<file path="src/rtl/dda_sequencer_if.sv">
// Byte-stream interface of the DDA sequencer: a command stream into the
// sequencer (rx_*) and a result stream out of it (tx_*).
//
// Handshake: a byte transfers on every rising clock edge where valid and
// ready are both high. The sender holds valid and data stable until that edge.
// The receiver may raise or drop ready at any time.
//
// Modport master is the host side (it sends commands and sinks results).
// Modport slave is the sequencer side.
interface dda_sequencer_if;
    logic       rx_valid;
    logic [7:0] rx_data;
    logic       rx_ready;
    logic       tx_valid;
    logic [7:0] tx_data;
    logic       tx_ready;

    modport master (
        output rx_valid,
        output rx_data,
        input  rx_ready,
        input  tx_valid,
        input  tx_data,
        output tx_ready
    );

    modport slave (
        input  rx_valid,
        input  rx_data,
        output rx_ready,
        output tx_valid,
        output tx_data,
        input  tx_ready
    );
endinterface

</file>
<file path="src/rtl/dda_sequencer.sv">
// DDA sequencer: decodes a byte command stream, manages the DDA parameter
// registers, runs the DDA for a requested number of steps, and streams a
// snapshot of {x, y} back as four bytes (x MSB first, then y MSB first).
//
// Command bytes accepted in IDLE:
//   0x10..0x13 + 2 argument bytes : write icx/icy/mu/dt (low two opcode bits)
//   0x20 + 2 argument bytes       : run that many DDA steps, then snapshot
//   0x30                          : one-cycle dda_load pulse
//   0x40                          : snapshot immediately
//   0x50 (DDA_SEQ_FREERUN_EN only): toggle free-run mode
// Every other byte is discarded.
//
// Optional feature macro: DDA_SEQ_FREERUN_EN. When it is defined, free-run
// mode keeps dda_en high in IDLE and streams snapshots back to back whenever
// no command byte is waiting.
//
// Every output is a flop. Each output's next value is derived from the next
// state, so the outputs line up with the state register cycle for cycle.
module dda_sequencer #(
    parameter int N  = 16,
    parameter int CW = 16
) (
    input  logic                 clk,
    input  logic                 rst,
    dda_sequencer_if.slave       bus,
    input  logic [N-1:0]         x,
    input  logic [N-1:0]         y,
    output logic [N-1:0]         icx,
    output logic [N-1:0]         icy,
    output logic [N-1:0]         mu,
    output logic [N-1:0]         dt,
    output logic                 dda_en,
    output logic                 dda_load,
    output logic                 busy
);

    localparam logic [N-1:0] ICX_RST = N'(16'hC000);
    localparam logic [N-1:0] ICY_RST = N'(16'h14CD);
    localparam logic [N-1:0] MU_RST  = N'(16'h14DD);
    localparam logic [N-1:0] DT_RST  = N'(16'h7240);

    typedef enum logic [2:0] {
        S_IDLE    = 3'd0,
        S_ARG_HI  = 3'd1,
        S_ARG_LO  = 3'd2,
        S_RUN     = 3'd3,
        S_CAPTURE = 3'd4,
        S_SEND    = 3'd5
    } state_t;

    // Registered state
    state_t         state_q,    state_d;
    logic           cmd_run_q,  cmd_run_d;   // 1: run command, 0: parameter write
    logic [1:0]     par_sel_q,  par_sel_d;   // parameter selected by a write
    logic [7:0]     arg_hi_q,   arg_hi_d;    // MSB byte of the argument
    logic [CW-1:0]  cnt_q,      cnt_d;       // DDA steps still to issue
    logic [31:0]    snap_q,     snap_d;      // {x[15:0], y[15:0]} snapshot
    logic [1:0]     idx_q,      idx_d;       // snapshot byte being sent
    logic [N-1:0]   icx_q,      icx_d;
    logic [N-1:0]   icy_q,      icy_d;
    logic [N-1:0]   mu_q,       mu_d;
    logic [N-1:0]   dt_q,       dt_d;

    // Registered outputs
    logic           rx_ready_q, rx_ready_d;
    logic           tx_valid_q, tx_valid_d;
    logic [7:0]     tx_data_q,  tx_data_d;
    logic           dda_en_q,   dda_en_d;
    logic           dda_load_q, dda_load_d;
    logic           busy_q,     busy_d;

`ifdef DDA_SEQ_FREERUN_EN
    logic           freerun_q,  freerun_d;
`endif

    logic           rx_fire;
    logic           tx_fire;
    logic [15:0]    arg;

    assign rx_fire = bus.rx_valid & rx_ready_q;
    assign tx_fire = tx_valid_q & bus.tx_ready;
    assign arg     = {arg_hi_q, bus.rx_data};

    // The snapshot goes out MSB first: x high, x low, y high, y low.
    function automatic logic [7:0] snap_byte(input logic [31:0] s, input logic [1:0] i);
        logic [7:0] b;
        case (i)
            2'd0:    b = s[31:24];
            2'd1:    b = s[23:16];
            2'd2:    b = s[15:8];
            default: b = s[7:0];
        endcase
        return b;
    endfunction

    // Next-state and next-output logic for the command/run/send sequence
    always_comb begin
        state_d    = state_q;
        cmd_run_d  = cmd_run_q;
        par_sel_d  = par_sel_q;
        arg_hi_d   = arg_hi_q;
        cnt_d      = cnt_q;
        snap_d     = snap_q;
        idx_d      = idx_q;
        icx_d      = icx_q;
        icy_d      = icy_q;
        mu_d       = mu_q;
        dt_d       = dt_q;
        dda_load_d = 1'b0;
`ifdef DDA_SEQ_FREERUN_EN
        freerun_d  = freerun_q;
`endif

        case (state_q)
            S_IDLE: begin
                if (rx_fire) begin
                    casez (bus.rx_data)
                        8'b0001_00??: begin
                            cmd_run_d = 1'b0;
                            par_sel_d = bus.rx_data[1:0];
                            state_d   = S_ARG_HI;
                        end
                        8'h20: begin
                            cmd_run_d = 1'b1;
                            state_d   = S_ARG_HI;
                        end
                        8'h30: dda_load_d = 1'b1;
                        8'h40: state_d    = S_CAPTURE;
`ifdef DDA_SEQ_FREERUN_EN
                        8'h50: freerun_d  = ~freerun_q;
`endif
                        default: ;
                    endcase
                end
`ifdef DDA_SEQ_FREERUN_EN
                // rx_ready is high in IDLE, so no fire means no byte waiting.
                else if (freerun_q) begin
                    state_d = S_CAPTURE;
                end
`endif
            end

            S_ARG_HI: begin
                if (rx_fire) begin
                    arg_hi_d = bus.rx_data;
                    state_d  = S_ARG_LO;
                end
            end

            S_ARG_LO: begin
                if (rx_fire) begin
                    if (cmd_run_q) begin
                        cnt_d   = CW'(arg);
                        state_d = (arg != 16'h0000) ? S_RUN : S_CAPTURE;
                    end else begin
                        case (par_sel_q)
                            2'd0:    icx_d = N'(arg);
                            2'd1:    icy_d = N'(arg);
                            2'd2:    mu_d  = N'(arg);
                            default: dt_d  = N'(arg);
                        endcase
                        state_d = S_IDLE;
                    end
                end
            end

            S_RUN: begin
                // One DDA step per cycle. The cycle that sees a count of 1
                // is the last step.
                cnt_d = cnt_q - CW'(1);
                if (cnt_q == CW'(1)) begin
                    state_d = S_CAPTURE;
                end
            end

            S_CAPTURE: begin
                snap_d  = {x[15:0], y[15:0]};
                idx_d   = 2'd0;
                state_d = S_SEND;
            end

            S_SEND: begin
                if (tx_fire) begin
                    if (idx_q == 2'd3) begin
                        state_d = S_IDLE;
                    end else begin
                        idx_d = idx_q + 2'd1;
                    end
                end
            end

            default: state_d = S_IDLE;
        endcase

        rx_ready_d = (state_d == S_IDLE) || (state_d == S_ARG_HI) || (state_d == S_ARG_LO);
        busy_d     = (state_d != S_IDLE);
        tx_valid_d = (state_d == S_SEND);
        tx_data_d  = (state_d == S_SEND) ? snap_byte(snap_d, idx_d) : 8'h00;
`ifdef DDA_SEQ_FREERUN_EN
        dda_en_d   = (state_d == S_RUN) || (freerun_d && (state_d == S_IDLE));
`else
        dda_en_d   = (state_d == S_RUN);
`endif
    end

    // State and output registers with synchronous reset
    always_ff @(posedge clk) begin
        if (rst) begin
            state_q    <= S_IDLE;
            cmd_run_q  <= 1'b0;
            par_sel_q  <= 2'd0;
            arg_hi_q   <= 8'h00;
            cnt_q      <= '0;
            snap_q     <= 32'h0;
            idx_q      <= 2'd0;
            icx_q      <= ICX_RST;
            icy_q      <= ICY_RST;
            mu_q       <= MU_RST;
            dt_q       <= DT_RST;
            rx_ready_q <= 1'b1;
            tx_valid_q <= 1'b0;
            tx_data_q  <= 8'h00;
            dda_en_q   <= 1'b0;
            dda_load_q <= 1'b0;
            busy_q     <= 1'b0;
`ifdef DDA_SEQ_FREERUN_EN
            freerun_q  <= 1'b0;
`endif
        end else begin
            state_q    <= state_d;
            cmd_run_q  <= cmd_run_d;
            par_sel_q  <= par_sel_d;
            arg_hi_q   <= arg_hi_d;
            cnt_q      <= cnt_d;
            snap_q     <= snap_d;
            idx_q      <= idx_d;
            icx_q      <= icx_d;
            icy_q      <= icy_d;
            mu_q       <= mu_d;
            dt_q       <= dt_d;
            rx_ready_q <= rx_ready_d;
            tx_valid_q <= tx_valid_d;
            tx_data_q  <= tx_data_d;
            dda_en_q   <= dda_en_d;
            dda_load_q <= dda_load_d;
            busy_q     <= busy_d;
`ifdef DDA_SEQ_FREERUN_EN
            freerun_q  <= freerun_d;
`endif
        end
    end

    assign bus.rx_ready = rx_ready_q;
    assign bus.tx_valid = tx_valid_q;
    assign bus.tx_data  = tx_data_q;
    assign icx          = icx_q;
    assign icy          = icy_q;
    assign mu           = mu_q;
    assign dt           = dt_q;
    assign dda_en       = dda_en_q;
    assign dda_load     = dda_load_q;
    assign busy         = busy_q;

endmodule

</file>
<file path="src/flat_wrapper.sv">
// flat-port wrapper written by rule: the top's interface ports become plain ports
module dda_sequencer_flat 
#(
    parameter int N  = 16,
    parameter int CW = 16
)
  (clk, rst, x, y, icx, icy, mu, dt, dda_en, dda_load, busy, bus_rx_valid, bus_rx_data, bus_rx_ready, bus_tx_valid, bus_tx_data, bus_tx_ready);
  dda_sequencer_if bus_i ();
  input  logic clk;
  input  logic rst;
  input  logic [N-1:0] x;
  input  logic [N-1:0] y;
  output logic [N-1:0] icx;
  output logic [N-1:0] icy;
  output logic [N-1:0] mu;
  output logic [N-1:0] dt;
  output logic dda_en;
  output logic dda_load;
  output logic busy;
  input wire logic [$bits(bus_i.rx_valid)-1:0] bus_rx_valid;
  input wire logic [$bits(bus_i.rx_data)-1:0] bus_rx_data;
  output wire logic [$bits(bus_i.rx_ready)-1:0] bus_rx_ready;
  output wire logic [$bits(bus_i.tx_valid)-1:0] bus_tx_valid;
  output wire logic [$bits(bus_i.tx_data)-1:0] bus_tx_data;
  input wire logic [$bits(bus_i.tx_ready)-1:0] bus_tx_ready;
  assign bus_i.rx_valid = bus_rx_valid;
  assign bus_i.rx_data = bus_rx_data;
  assign bus_rx_ready = bus_i.rx_ready;
  assign bus_tx_valid = bus_i.tx_valid;
  assign bus_tx_data = bus_i.tx_data;
  assign bus_i.tx_ready = bus_tx_ready;
  dda_sequencer #(.N(N), .CW(CW)) u_core (.clk(clk), .rst(rst), .bus(bus_i), .x(x), .y(y), .icx(icx), .icy(icy), .mu(mu), .dt(dt), .dda_en(dda_en), .dda_load(dda_load), .busy(busy));
endmodule
</file>
<file path="config.mk">
export PLATFORM = ihp-sg13g2
export DESIGN_NAME = dda_sequencer_flat
export DESIGN_NICKNAME = d
export VERILOG_FILES = /design/src/rtl/dda_sequencer_if.sv /design/src/rtl/dda_sequencer.sv /design/src/flat_wrapper.sv
export SDC_FILE = /design/constraint.sdc
export NUM_CORES = 1
export LEC_CHECK = 0
export BUFFER_PORTS_ARGS = -buffer_cell sg13g2_buf_2
export CORE_ASPECT_RATIO = 0.8
export CORE_MARGIN = 24
export CORE_UTILIZATION = 45
export DETAILED_ROUTE_END_ITERATION = 8
export HOLD_SLACK_MARGIN = 0.02
export PLACE_DENSITY_LB_ADDON = 0.1
export SETUP_SLACK_MARGIN = 0.2
export SYNTH_ARGS = -nofsm -noshare
export SYNTH_HDL_FRONTEND = slang
export SYNTH_SLANG_ARGS = --single-unit
</file>
<file path="constraint.sdc">
create_clock -name clk -period 2.2 [get_ports clk]
set_clock_uncertainty 0.05 [all_clocks]
set_input_delay 0 -clock clk [delete_from_list [all_inputs] [get_ports clk]]
set_output_delay 0 -clock clk [all_outputs]
set_load 0.02 [all_outputs]
</file>
# Yosys cells after proc, flatten, opt, wreduce, memory -nomap -nowiden
# Index checks and enable logic that the tools add are counted.
# Widths: inputs -> output; s select.
[op_classes]
n_eq_ne = 21
addsub = 2
mux = 20
bitwise = 7
reduce_logical = 22
[op_table]
columns = ["operator", "n"]
rows = [
  ["$mux 16", 2],
  ["$mux 32", 1],
  ["$pmux 16 s2", 1],
  ["$mux 3", 8],
  ["$pmux 8 s3", 1],
  ["$pmux 3 s6", 1],
  ["$eq 16x1->1 const B", 1],
  ["$eq 8x6->1 const B", 2],
  ["$reduce_and 4->1", 4],
  ["$reduce_bool 16->1", 1],
  ["$sub 16x1->16 const B", 1],
  ["$eq 3x2->1 const B", 4],
  ["$eq 3x3->1 const B", 3],
  ["$reduce_and 3->1", 3],
  ["$eq 8x7->1 const B", 1],
  ["$eq 2x2->1 const B", 3],
  ["$eq 3x1->1 const B", 2],
  ["$eq 6x3->1 const B", 1],
  ["$logic_not 3->1", 2],
  ["$pmux 3 s2", 1],
  ["$reduce_or 3->1", 2],
  ["$not 1->1", 5],
  ["$eq 2x1->1 const B", 2],
  ["$logic_not 2->1", 2],
  ["12 further kinds", 18],
]
[totals]
ff_bits = 141
out_inout_bits = 77
elab_cells = 89
inputBits = 44

# Depth between registers and ports, before layout
# Gate-level depths: netlist (run 1).
[logic_depth]
word_depth = 8
mapped_depth = 9
ltp_nobuf = 5

# Worst setup path before layout (run 1)
# Ideal clock, no wire load.
[synth_timing]
path_type = "flip-flop to flip-flop"
startpoint = "reg u_core.state_q[0]"
endpoint = "reg u_core.icy_q[12], in the netlist u_core.icy[12]"
synth_period_minus_slack_ns = 1.272
path_buffers = 4
path_slack_ns = 0.928
t_arrival_ns = 1.103
stages_incl_launch_ff = 10
required_time_ns = 2.031
setup_time_ns = 0.119
path_cell_list = "dfrbpq_1 -> buf_16 -> nand3b_1 -> buf_4 -> nor4_2 -> nand2_2 -> buf_8 -> buf_16 -> mux2_1 -> or2_1"
[synth_via]
elab_chain_len = 2
[synth_rtl]
columns = ["element", "line", "text"]
rows = [
  ["from (decl)", "dda_sequencer.sv:52", "state_t state_q, state_d;"],
  ["from (signal assigned)", "dda_sequencer.sv:230", "state_q <= state_d;"],
  ["$eq 3x2->1", "dda_sequencer.sv:114", "case (state_q)"],
  ["$reduce_and 4->1 (no line)", "--", ""],
  ["to (signal assigned)", "dda_sequencer.sv:238", "icy_q <= icy_d;"],
  ["to (decl)", "dda_sequencer.sv:60", "logic [N-1:0] icy_q, icy_d;"],
]
# Every way passes these cells.
# A chain may end at the register's enable or synchronous reset.

# Final worst setup path (run 1)
[layout_timing]
startpoint = "reg u_core.state_q[0]"
endpoint = "reg u_core.snap_q[7]"
[layout_via]
elab_chain_len = 2
[layout_rtl]
columns = ["element", "line", "text"]
rows = [
  ["$eq 3x3->1", "dda_sequencer.sv:114", ""],
  ["$mux 32", "dda_sequencer.sv:114", ""],
  ["to (signal assigned)", "dda_sequencer.sv:235", "snap_q <= snap_d;"],
  ["to (decl)", "dda_sequencer.sv:57", "logic [31:0] snap_q, snap_d;"],
]
# Every way passes these cells.

==> results of run 1 <==
cell usage in the layout (no fill, tap or decap), drive strengths merged, types with 13 or more instances in the layout:
cell type	n
dlygate4sd3	46
nor3	13
tiehi	141
o21ai	22
nor2	30
and2	29
inv	25
buf	230
a21oi	102
nand2	128
dfrbpq	141
or2	26
mux2	47
nor2b	31
stage by stage:
step / utilization, % / worst slack (ns) / power (mW) / area, um^2
finish: 62.4 / 0.413 / 6.69 / 16800
global route: 62.4 / 0.299 / 6.87 / 16800
CTS: 62.4 / 0.410 / 6.71 / 16800
detailed placement: 53.7 / 0.523 / 3.56 / 14400
global placement: 53.7 / 0.639 / 3.56 / 14400
floorplan: - / 0.928 / 3.51 / 13600
how the worst max path moves through the flow:
stage	startpoint	to	slack [ns]	cells after the start
2_1_floorplan	u_core.state_q[0]	u_core.icy[12]	0.93	9
3_3_place_gp	u_core.state_q[0]	u_core.mu[1]	0.64	7
3_5_place_dp	u_core.state_q[0]	u_core.mu[1]	0.52	7
4_1_cts	u_core.state_q[0]	u_core.snap_q[6]	0.41	8
5_1_grt	u_core.state_q[1]	u_core.snap_q[6]	0.30	8
6_report	u_core.state_q[0]	u_core.snap_q[7]	0.41	8
flip-flops by register name, summed over array words and instances (netlist names), 2 cells and up:
signal / cells
u_core.arg_hi_q: 8
u_core.idx_q: 2
u_core.icy: 16
u_core.snap_q: 32
u_core.dt: 16
u_core.bus.tx_data: 8
u_core.icx: 16
u_core.cnt_q: 16
u_core.state_q: 3
u_core.mu: 16
u_core.par_sel_q: 2
kinds of logic after synthesis:
family,after synthesis
compound gates,141
xor+xnor,2
buf+inv,80
flops,141
mux,47
other cells,1
simple gates,308
critical path: cells and delay by family (launching register included):
kind            cells  cell delay, ns
compound gates      1            0.08
simple gates        2            0.26
flops               1            0.23
buf+inv             5            1.05
per-layer routing:
| metal | up-vias | GRT usage [%] | share of wire (%) |
|---|---|---|---|
| Metal4 | 0 | 0.0752 | 2.7 |
| Metal5 | - | 0 | 0 |
| Metal3 | 125 | 14.0 | 46 |
| Metal1 | 3097 | - | - |
| Metal2 | 2633 | 20.0 | 51 |
final cells by class:
cell class | instances | area (um^2)
Clock buffer | 49 | 1500
Inverter | 12 | 65.3
Fill cell | 1379 | 10100
Clock inverter | 13 | 70.8
Tie cell | 141 | 1020
Multi-Input combinational cell | 498 | 4920
Sequential cell | 141 | 6910
Timing Repair Buffer | 227 | 2280
where the power goes:
group,switching (mW),total [mW],internal (mW)
Combinational,0.0944,0.170,0.0751
Sequential,0.00151,3.42,3.42
Clock,0.932,3.10,2.17
==> flow_metrics.py, run 1 <==
metrics = {
    "critical_path": {
        "slowest_stage": "dlygate4sd3_1",
        "rr_worst_depth": 8,
        "reg2reg_to": "u_core.snap_q[7]",
        "max_stage_delay_ns": 0.38,
        "worstPathRequired_ns": 2.40,
        "crit_path_frequent_cell": "buf_1",
        "crit_fanout": 8,
        "r2r-start": "u_core.state_q[0]",
        "ff2ff_setup_slack_ns": 0.41,
        "startpoint_type": "flip-flop",
        "path_class": "flip-flop to flip-flop",
        "critPathCaptureType": "flip-flop",
        "path_cells": "buf_1 > inv_1 > nand2_1 > buf_1 > buf_1 > nand2_1 > a21oi_1 > dlygate4sd3_1",
        "cp.arrival_ns": 1.99,
    },
    "logic_synthesis": {
        "synth.area.top_cells": "dfrbpq_1 (55%), a21oi_1 (7.3%), nand2_1 (7.2%)",
        "synthMuxAreaShare_pct": 6.84,
        "avgSynthCellArea_um2": 17.5,
        "syn_inst": 720,
        "yosys.area.top_type": "dfrbpq_1",
        "synth_compound_area_share_pct": 10.5,
        "ys.flop_type": "dfrbpq_1",
        "seq_area_frac_synth_pct": 54.7,
        "synth_xor_area_share_pct": 0.230,
        "synth_top_cell_area_share_pct": 54.7,
        "synth_comb_area_leader": "simple AND/OR/NAND/NOR gates",
        "yosys-top-cells-count": "dfrbpq_1 (141), nand2_1 (126), a21oi_1 (102)",
        "synth-simple-area-share_pct": 21.4,
        "netlist_area_um2": 12600,
        "ys.warnings.count": 1,
        "synth_seq_cells": 141,
        "yosysMostFrequentCell": "dfrbpq_1",
        "synth_cell_type_count": 40,
    },
    "clocking": {
        "postCtsSetupBuffers": 0,
        "clkSinkCount": 141,
        "clock_path_buffers": 3,
        "numCtsBuffers": 49,
        "htreeDepth": 5,
        "cts_hold_buffers": 46,
        "path_clk_slew_ns": 0.03,
        "cts_tree": "done",
        "clock-root-buffer": "buf_8",
        "cts_resized": 0,
        "clk_latency_ns": 0.37,
    },
    "detailed_routing": {
        "dr_wl_metal3_um": 13300,
        "drc_errors": 0,
        "drt-pass1-iter-count": 4,
        "wl_metal2_um": 14700,
        "routed_via_density": 5.42,
        "totalWireLength_um": 28800,
        "dr_wl_metal4_um": 784,
        "ant_nets": 0,
        "drt_iter0_markers": 368,
        "vias": 5855,
        "wl_per_cell_um": 26.6,
    },
    "floorplan": {
        "num_rows": 38,
        "fp.dieW_um": 235,
        "core_um2": 26900,
        "start_util_pct": 47.0,
        "die_area_um2": 46500,
        "well_tap_count": 0,
        "ioPinCount": 121,
        "die_y_um": 198,
    },
    "power": {
        "pwr_density_cell_nw_per_um2": 399,
        "ir_worst_vdd_v": 0.0112,
        "p_leak_nw": 745,
    },
    "timing": {
        "finalSetupTns_ns": 0,
        "hold_violations": 0,
        "whs_ns": 0.0509,
        "finalSetupViolations": 0,
        "worst_pin_slew_ns": 0.520,
        "min_period_ns": 1.79,
        "fmax_mhz": 559,
        "max_slew_margin_pct": 79.3,
        "fin_crit_sh_pct": 81.2,
        "rsz0062_at_grt": "false",
        "slew_viol_final": 0,
        "drv_fanout": 1,
    },
    "min_path": {
        "hp-start": "bus_rx_data[1]",
        "min_path_type": "input pin to flip-flop",
        "hold_depth": 4,
        "whs_endpoint": "u_core.icx[1]",
    },
    "placed_design": {
        "portBuffers": 120,
        "hpwlAfterDp_um": 22100,
        "gp_congestion": 0.538,
        "post-place-cells": 973,
    },
    "cells_and_area": {
        "diodes": 0,
        "drive_above_1_share_pct": 17.5,
        "num-nets-final": 1114,
        "syn2layout_area_growth_pct": 32.8,
        "stdcell_count": 1081,
    },
    "grt": {
        "first_global_vias": 6226,
        "grt_pass1_wl_um": 44200,
        "grt_max_degree": 17,
        "overflow": 0,
        "grt_use_total_pct": 8.37,
        "antenna_found_initial": 0,
    },
    "job": {
        "drv_cap": 0,
    },
    "status": {
        "violations": "max-fanout violations",
        "status": "finished with violations",
    },
}
Power figures use the tool's default switching activity.
==> run 2, diff against run 1 <==
Clock period 2.2 ns to 1.81 ns, I/O delays scaled along.
==> flow_metrics.py, run 2 (synthesis results as in run 1) <==
metrics = {
    "status": {
        "status": "finished with violations",
        "violations": "max-fanout violations",
    },
    "floorplan": {
        "core_um2": 26900,
        "num_rows": 38,
        "ioPinCount": 121,
        "die_y_um": 198,
        "start_util_pct": 47.0,
        "die_area_um2": 46500,
        "well_tap_count": 0,
        "fp.dieW_um": 235,
    },
    "critical_path": {
        "critPathCaptureType": "flip-flop",
        "worstPathRequired_ns": 2.00,
        "startpoint_type": "flip-flop",
        "crit_fanout": 8,
        "cp.arrival_ns": 1.68,
        "path_class": "flip-flop to flip-flop",
    },
    "timing": {
        "setup_ws_ns": 0.325,
        "worst_pin_slew_ns": 0.392,
        "min_period_ns": 1.48,
        "finalSetupViolations": 0,
        "fin_crit_sh_pct": 82.0,
        "hold_violations": 0,
        "fmax_mhz": 674,
        "finalSetupTns_ns": 0,
        "drv_fanout": 1,
        "rsz0062_at_grt": "false",
        "max_slew_margin_pct": 84.4,
        "slew_viol_final": 0,
    },
    "placed_design": {
        "hpwlAfterDp_um": 22000,
        "place_ws_ns": 0.327,
        "placed_cell_area_um2": 14500,
        "portBuffers": 120,
        "gp_congestion": 0.539,
    },
    "grt": {
        "grt_use_total_pct": 8.22,
        "overflow": 0,
        "grt_max_degree": 17,
        "grt_pass1_wl_um": 43600,
        "antenna_found_initial": 0,
        "first_global_vias": 6152,
    },
    "detailed_routing": {
        "totalWireLength_um": 28600,
        "vias": 5870,
        "ant_nets": 0,
        "drt_iter0_markers": 346,
        "wl_per_cell_um": 26.2,
        "drt-pass1-iter-count": 4,
        "routed_via_density": 5.39,
        "drc_errors": 0,
    },
    "power": {
        "power_frac_comb_pct": 2.5,
        "ir_worst_vdd_v": 0.0381,
        "p_leak_nw": 746,
        "p_sw_share_pct": 15.3,
        "power_frac_seq_pct": 51.1,
        "p_sw_mw": 1.24,
        "p_int_mw": 6.88,
        "pwr_density_cell_nw_per_um2": 482,
        "clockPowerShare_pct": 46.3,
    },
    "clocking": {
        "clock_path_buffers": 3,
        "clk_latency_ns": 0.37,
        "cts_tree": "done",
        "htreeDepth": 5,
        "path_clk_slew_ns": 0.03,
        "clock-root-buffer": "buf_8",
        "numCtsBuffers": 49,
        "clkSinkCount": 141,
    },
    "min_path": {
        "min_path_type": "input pin to flip-flop",
    },
    "cells_and_area": {
        "multiInputGateArea_um2": 4920,
        "diodes": 0,
        "largest_reg_flops": 32,
        "final_cell_mix": "dfrbpq_1 (141), tiehi (141), nand2_1 (126)",
        "fillers": 1344,
        "regMostFlops": "u_core.snap_q",
        "finish.instance_area_um2": 16800,
        "syn2layout_area_growth_pct": 33.3,
        "drive_above_1_share_pct": 17.9,
        "num-nets-final": 1123,
        "ff_latch_area_um2": 6910,
    },
    "job": {
        "drv_cap": 0,
    },
}
-- run 2: metrics by stage --
| stage | cells | utilization [%] | power [mW] | hold WS (ns) |
|---|---|---|---|---|
| 3_3_place_gp | 981 | 54.0 | 4.33 | 0.122 |
| 3_5_place_dp | 981 | 54.0 | 4.33 | 0.126 |
| 5_1_grt | 1090 | 62.6 | 8.34 | 0.0571 |
| 4_1_cts | 1086 | 62.4 | 8.14 | 0.0339 |
| 6_report | 1090 | 62.6 | 8.12 | 0.0402 |
| 2_1_floorplan | 860 | - | 4.27 | 0.0558 |
-- run 2: worst paths after layout --
check / from / end / slack, ns / depth (start not counted)
worst min register to register: u_core.icy[5] / u_core.icy[5] / 0.25 / 2
worst max register to register: u_core.state_q[2] / u_core.bus.tx_data[5] / 0.33 / 7
worst max-delay path: u_core.state_q[2] / u_core.bus.tx_data[5] / 0.33 / 7
worst min-delay path: bus_rx_data[4] / u_core.icy[4] / 0.04 / 4
-- run 2: critical path, cell delays in order, from the launching register on --
cell and delay (ns):
dfrbpq_1 0.25, nor2b_2 0.20, nand2_1 0.23, buf_2 0.18
buf_2 0.14, mux2_1 0.16, a22oi_1 0.09, o21ai_1 0.06
-- run 2: power by group through the flow --
stage,clock network [mW],registers (mW),logic [mW]
global placement,0,4.19,0.142
CTS,3.79,4.15,0.197
floorplan,0,4.19,0.0812
detailed placement,0,4.19,0.142
finish,3.76,4.15,0.206
global route,3.96,4.15,0.227
-- run 2: timing repair --
action                     in CTS  in global routing
setup endpoints to repair       0                 11
resized for setup               0                  1
setup buffers                   0                  4
hold endpoints to repair       75                  0
hold buffers                   43                  0
-- run 2: layer usage --
layer,share of wire (%),track usage (%),up-vias,wire length (um)
Metal4,1.7,0.0376,0,479
Metal1,-,-,3120,-
Metal3,46,13.9,99,13200
Metal2,52,19.4,2651,14900
Metal5,0,0,-,0
-- run 2: layout make-up --
class,instances,area share [%]
flip-flops and latches,141,41.0
multi-input cells,498,29.2
repair buffers,236,13.9
clock buffers,49,8.93
tie cells,141,6.08
clock inverters,13,0.420
inverters,12,0.388
==> run 3, diff against run 2 <==
Settings changed: ABC_AREA from default to 1.
Clock period 1.81 ns to 1.3 ns, I/O delays scaled along.
==> flow_metrics.py, run 3 <==
metrics = {
    "detailed_routing": {
        "drt-pass1-iter-count": 4,
        "wl_metal2_um": 15200,
        "dr_wl_metal3_um": 13500,
        "vias": 6274,
        "ant_nets": 0,
        "wl_per_cell_um": 23.6,
        "drc_errors": 0,
        "totalWireLength_um": 29300,
        "drt_iter0_markers": 272,
        "dr_wl_metal4_um": 663,
        "routed_via_density": 5.04,
    },
    "timing": {
        "fin_crit_sh_pct": 96.5,
        "setup_ws_ns": 0.0459,
        "finalSetupViolations": 0,
        "fmax_mhz": 797,
        "min_period_ns": 1.25,
        "drv_fanout": 1,
        "worst_pin_slew_ns": 0.253,
        "max_slew_margin_pct": 89.9,
        "slew_viol_final": 0,
        "rsz0062_at_grt": "true",
        "finalSetupTns_ns": 0,
        "hold_violations": 0,
    },
    "clocking": {
        "numCtsBuffers": 49,
        "clkSinkCount": 141,
        "path_clk_slew_ns": 0.03,
        "cts_tree": "done",
        "htreeDepth": 5,
        "clock-root-buffer": "buf_8",
        "clock_path_buffers": 3,
        "clk_latency_ns": 0.37,
    },
    "logic_synthesis": {
        "syn_inst": 764,
        "yosysMostFrequentCell": "dfrbpq_1",
        "synth_seq_cells": 141,
        "netlist_area_um2": 12400,
        "seq_area_frac_synth_pct": 55.7,
        "ys.warnings.count": 1,
        "yosys-top-cells-count": "dfrbpq_1 (141), o21ai_1 (110), nand2_1 (104)",
        "synth_cell_type_count": 33,
        "yosys.area.top_type": "dfrbpq_1",
        "synth_top_cell_area_share_pct": 55.7,
        "ys.flop_type": "dfrbpq_1",
        "avgSynthCellArea_um2": 16.2,
        "synth.area.top_cells": "dfrbpq_1 (56%), o21ai_1 (8.0%), a21oi_1 (6.1%)",
    },
    "grt": {
        "grt_use_metal2_pct": 19.5,
        "grt_max_degree": 17,
        "overflow": 0,
        "antenna_found_initial": 0,
        "first_global_vias": 6490,
        "grt_use_total_pct": 8.37,
        "grt_pass1_wl_um": 44000,
        "grt_util_metal3_pct": 14.4,
        "grtUsagemetal4_pct": 0.0757,
        "top_usage_layer": "Metal2",
    },
    "critical_path": {
        "endpoint": "u_core.snap_q[23]",
        "path_class": "flip-flop to flip-flop",
        "crit_path_frequent_cell": "buf_1",
        "ff2ff_setup_slack_ns": 0.05,
        "slowest_stage": "dfrbpq_2",
        "crit_start": "u_core.state_q[0]",
        "startpoint_type": "flip-flop",
        "cp.arrival_ns": 1.45,
        "reg2reg_to": "u_core.snap_q[23]",
        "max_stage_delay_ns": 0.20,
        "r2r-start": "u_core.state_q[0]",
        "critPathCaptureType": "flip-flop",
        "rr_worst_depth": 12,
        "crit_fanout": 6,
        "path_cells": "nor2_2 > nand2_2 > buf_8 > buf_16 > buf_8 > nand2_2 > o21ai_1 > buf_2 > buf_1 > buf_1 > buf_1 > and2_1",
        "worstPathRequired_ns": 1.50,
    },
    "power": {
        "ir_worst_vdd_v": 0.0209,
        "p_leak_nw": 649,
        "power_frac_seq_pct": 51.0,
        "pwr_density_cell_nw_per_um2": 606,
        "p_sw_mw": 1.75,
        "p_int_mw": 9.59,
        "power_frac_comb_pct": 2.8,
        "clockPowerShare_pct": 46.1,
        "p_sw_share_pct": 15.4,
    },
    "min_path": {
        "hp-start": "rst",
        "min_path_type": "input pin to flip-flop",
    },
    "floorplan": {
        "num_rows": 38,
        "core_um2": 26600,
        "well_tap_count": 0,
        "ioPinCount": 121,
        "die_area_um2": 45900,
        "fp.dieW_um": 234,
        "die_y_um": 196,
        "start_util_pct": 46.6,
    },
    "placed_design": {
        "placed_cell_area_um2": 14900,
        "gp_congestion": 0.533,
        "portBuffers": 120,
        "hpwlAfterDp_um": 21200,
        "place_ws_ns": -0.0217,
        "post-place-cells": 1080,
    },
    "job": {
        "drv_cap": 0,
    },
    "cells_and_area": {
        "final_cell_mix": "tiehi (141), buf_2 (140), dfrbpq_1 (137)",
        "fin_util_pct": 70.3,
        "num-nets-final": 1277,
        "regMostFlops": "u_core.snap_q",
        "largest_reg_flops": 32,
        "syn2layout_area_growth_pct": 51.0,
        "finish.instance_area_um2": 18700,
        "diodes": 0,
        "drive_above_1_share_pct": 27.7,
        "layout_commonest_cell": "tiehi",
        "stdcell_count": 1244,
    },
    "status": {
        "violations": "max-fanout violations",
        "status": "finished with violations",
    },
}
run 3: cell types whose count changed after synthesis, moves of 18 or more:
cell / previous run / this run
buf_1: 36 / 16
nor2_1: 28 / 68
a21oi_1: 102 / 84
mux2_1: 41 / 8
or2_1: 26 / 0
nand3_1: 8 / 38
inv_1: 12 / 71
nand2_1: 126 / 104
nor2b_1: 29 / 4
o21ai_1: 22 / 110
run 3: power by group through the flow:
stage | Clock [mW] | Sequential [mW] | Combinational (mW)
detailed placement | 0 | 5.83 | 0.227
global placement | 0 | 5.83 | 0.227
finish | 5.23 | 5.78 | 0.322
global route | 5.52 | 5.78 | 0.356
CTS | 5.28 | 5.78 | 0.310
floorplan | 0 | 5.83 | 0.125
run 3: cell type report:
class | instances | area [um^2]
Fill cell | 1255 | 7900
Sequential cell | 141 | 6910
Multi-Input combinational cell | 502 | 4750
Timing Repair Buffer | 318 | 3950
Clock buffer | 49 | 1500
Tie cell | 141 | 1020
Inverter | 80 | 506
Clock inverter | 13 | 70.8
run 3: kinds of logic after synthesis:
family | Yosys count | synth area share [%]
XOR/XNOR | 2 | 0.234
multiplexers | 8 | 1.17
other | 1 | 0.0585
flip-flops | 141 | 55.7
AO/OA/AOI/OAI | 210 | 15.8
buffers and inverters | 120 | 8.28
AND/OR/NAND/NOR | 282 | 18.7
run 3: through the flow:
stage | hold WS (ns) | power (mW)
4_1_cts | 0.115 | 11.4
2_1_floorplan | 0.0144 | 5.95
5_1_grt | 0.111 | 11.7
3_5_place_dp | 0.115 | 6.06
6_report | 0.123 | 11.3
3_3_place_gp | 0.118 | 6.06
run 3: worst min-delay path by stage:
stage	slack (ns)	to	cells after the start
6_report	0.12	u_core.idx_q[0]	3
5_1_grt	0.11	u_core.idx_q[0]	3
4_1_cts	0.11	u_core.idx_q[1]	3
3_5_place_dp	0.11	u_core.idx_q[0]	2
3_3_place_gp	0.12	u_core.idx_q[1]	2
2_1_floorplan	0.01	u_core.bus.tx_valid	1
run 3: what timing repair did:
action	4_1_cts	5_1_grt
endpoints found under the setup margin	101	104
setup buffers	34	25
resized for setup	94	69
hold endpoints to repair	94	0
pin swaps	32	42
hold buffers	43	0
run 3: worst max-delay path, delay by kind of cell (launching register included):
family	cells	cell delay [ns]
buffers and inverters	7	0.57
and+or+nand+nor	4	0.27
DFF	1	0.20
AOI/OAI and AO/OA	1	0.06
run 3: per-layer routing:
layer,up-vias,share of wire (%)
Metal5,-,0
Metal4,0,2.3
Metal3,89,46
Metal2,2735,52
Metal1,3450,-
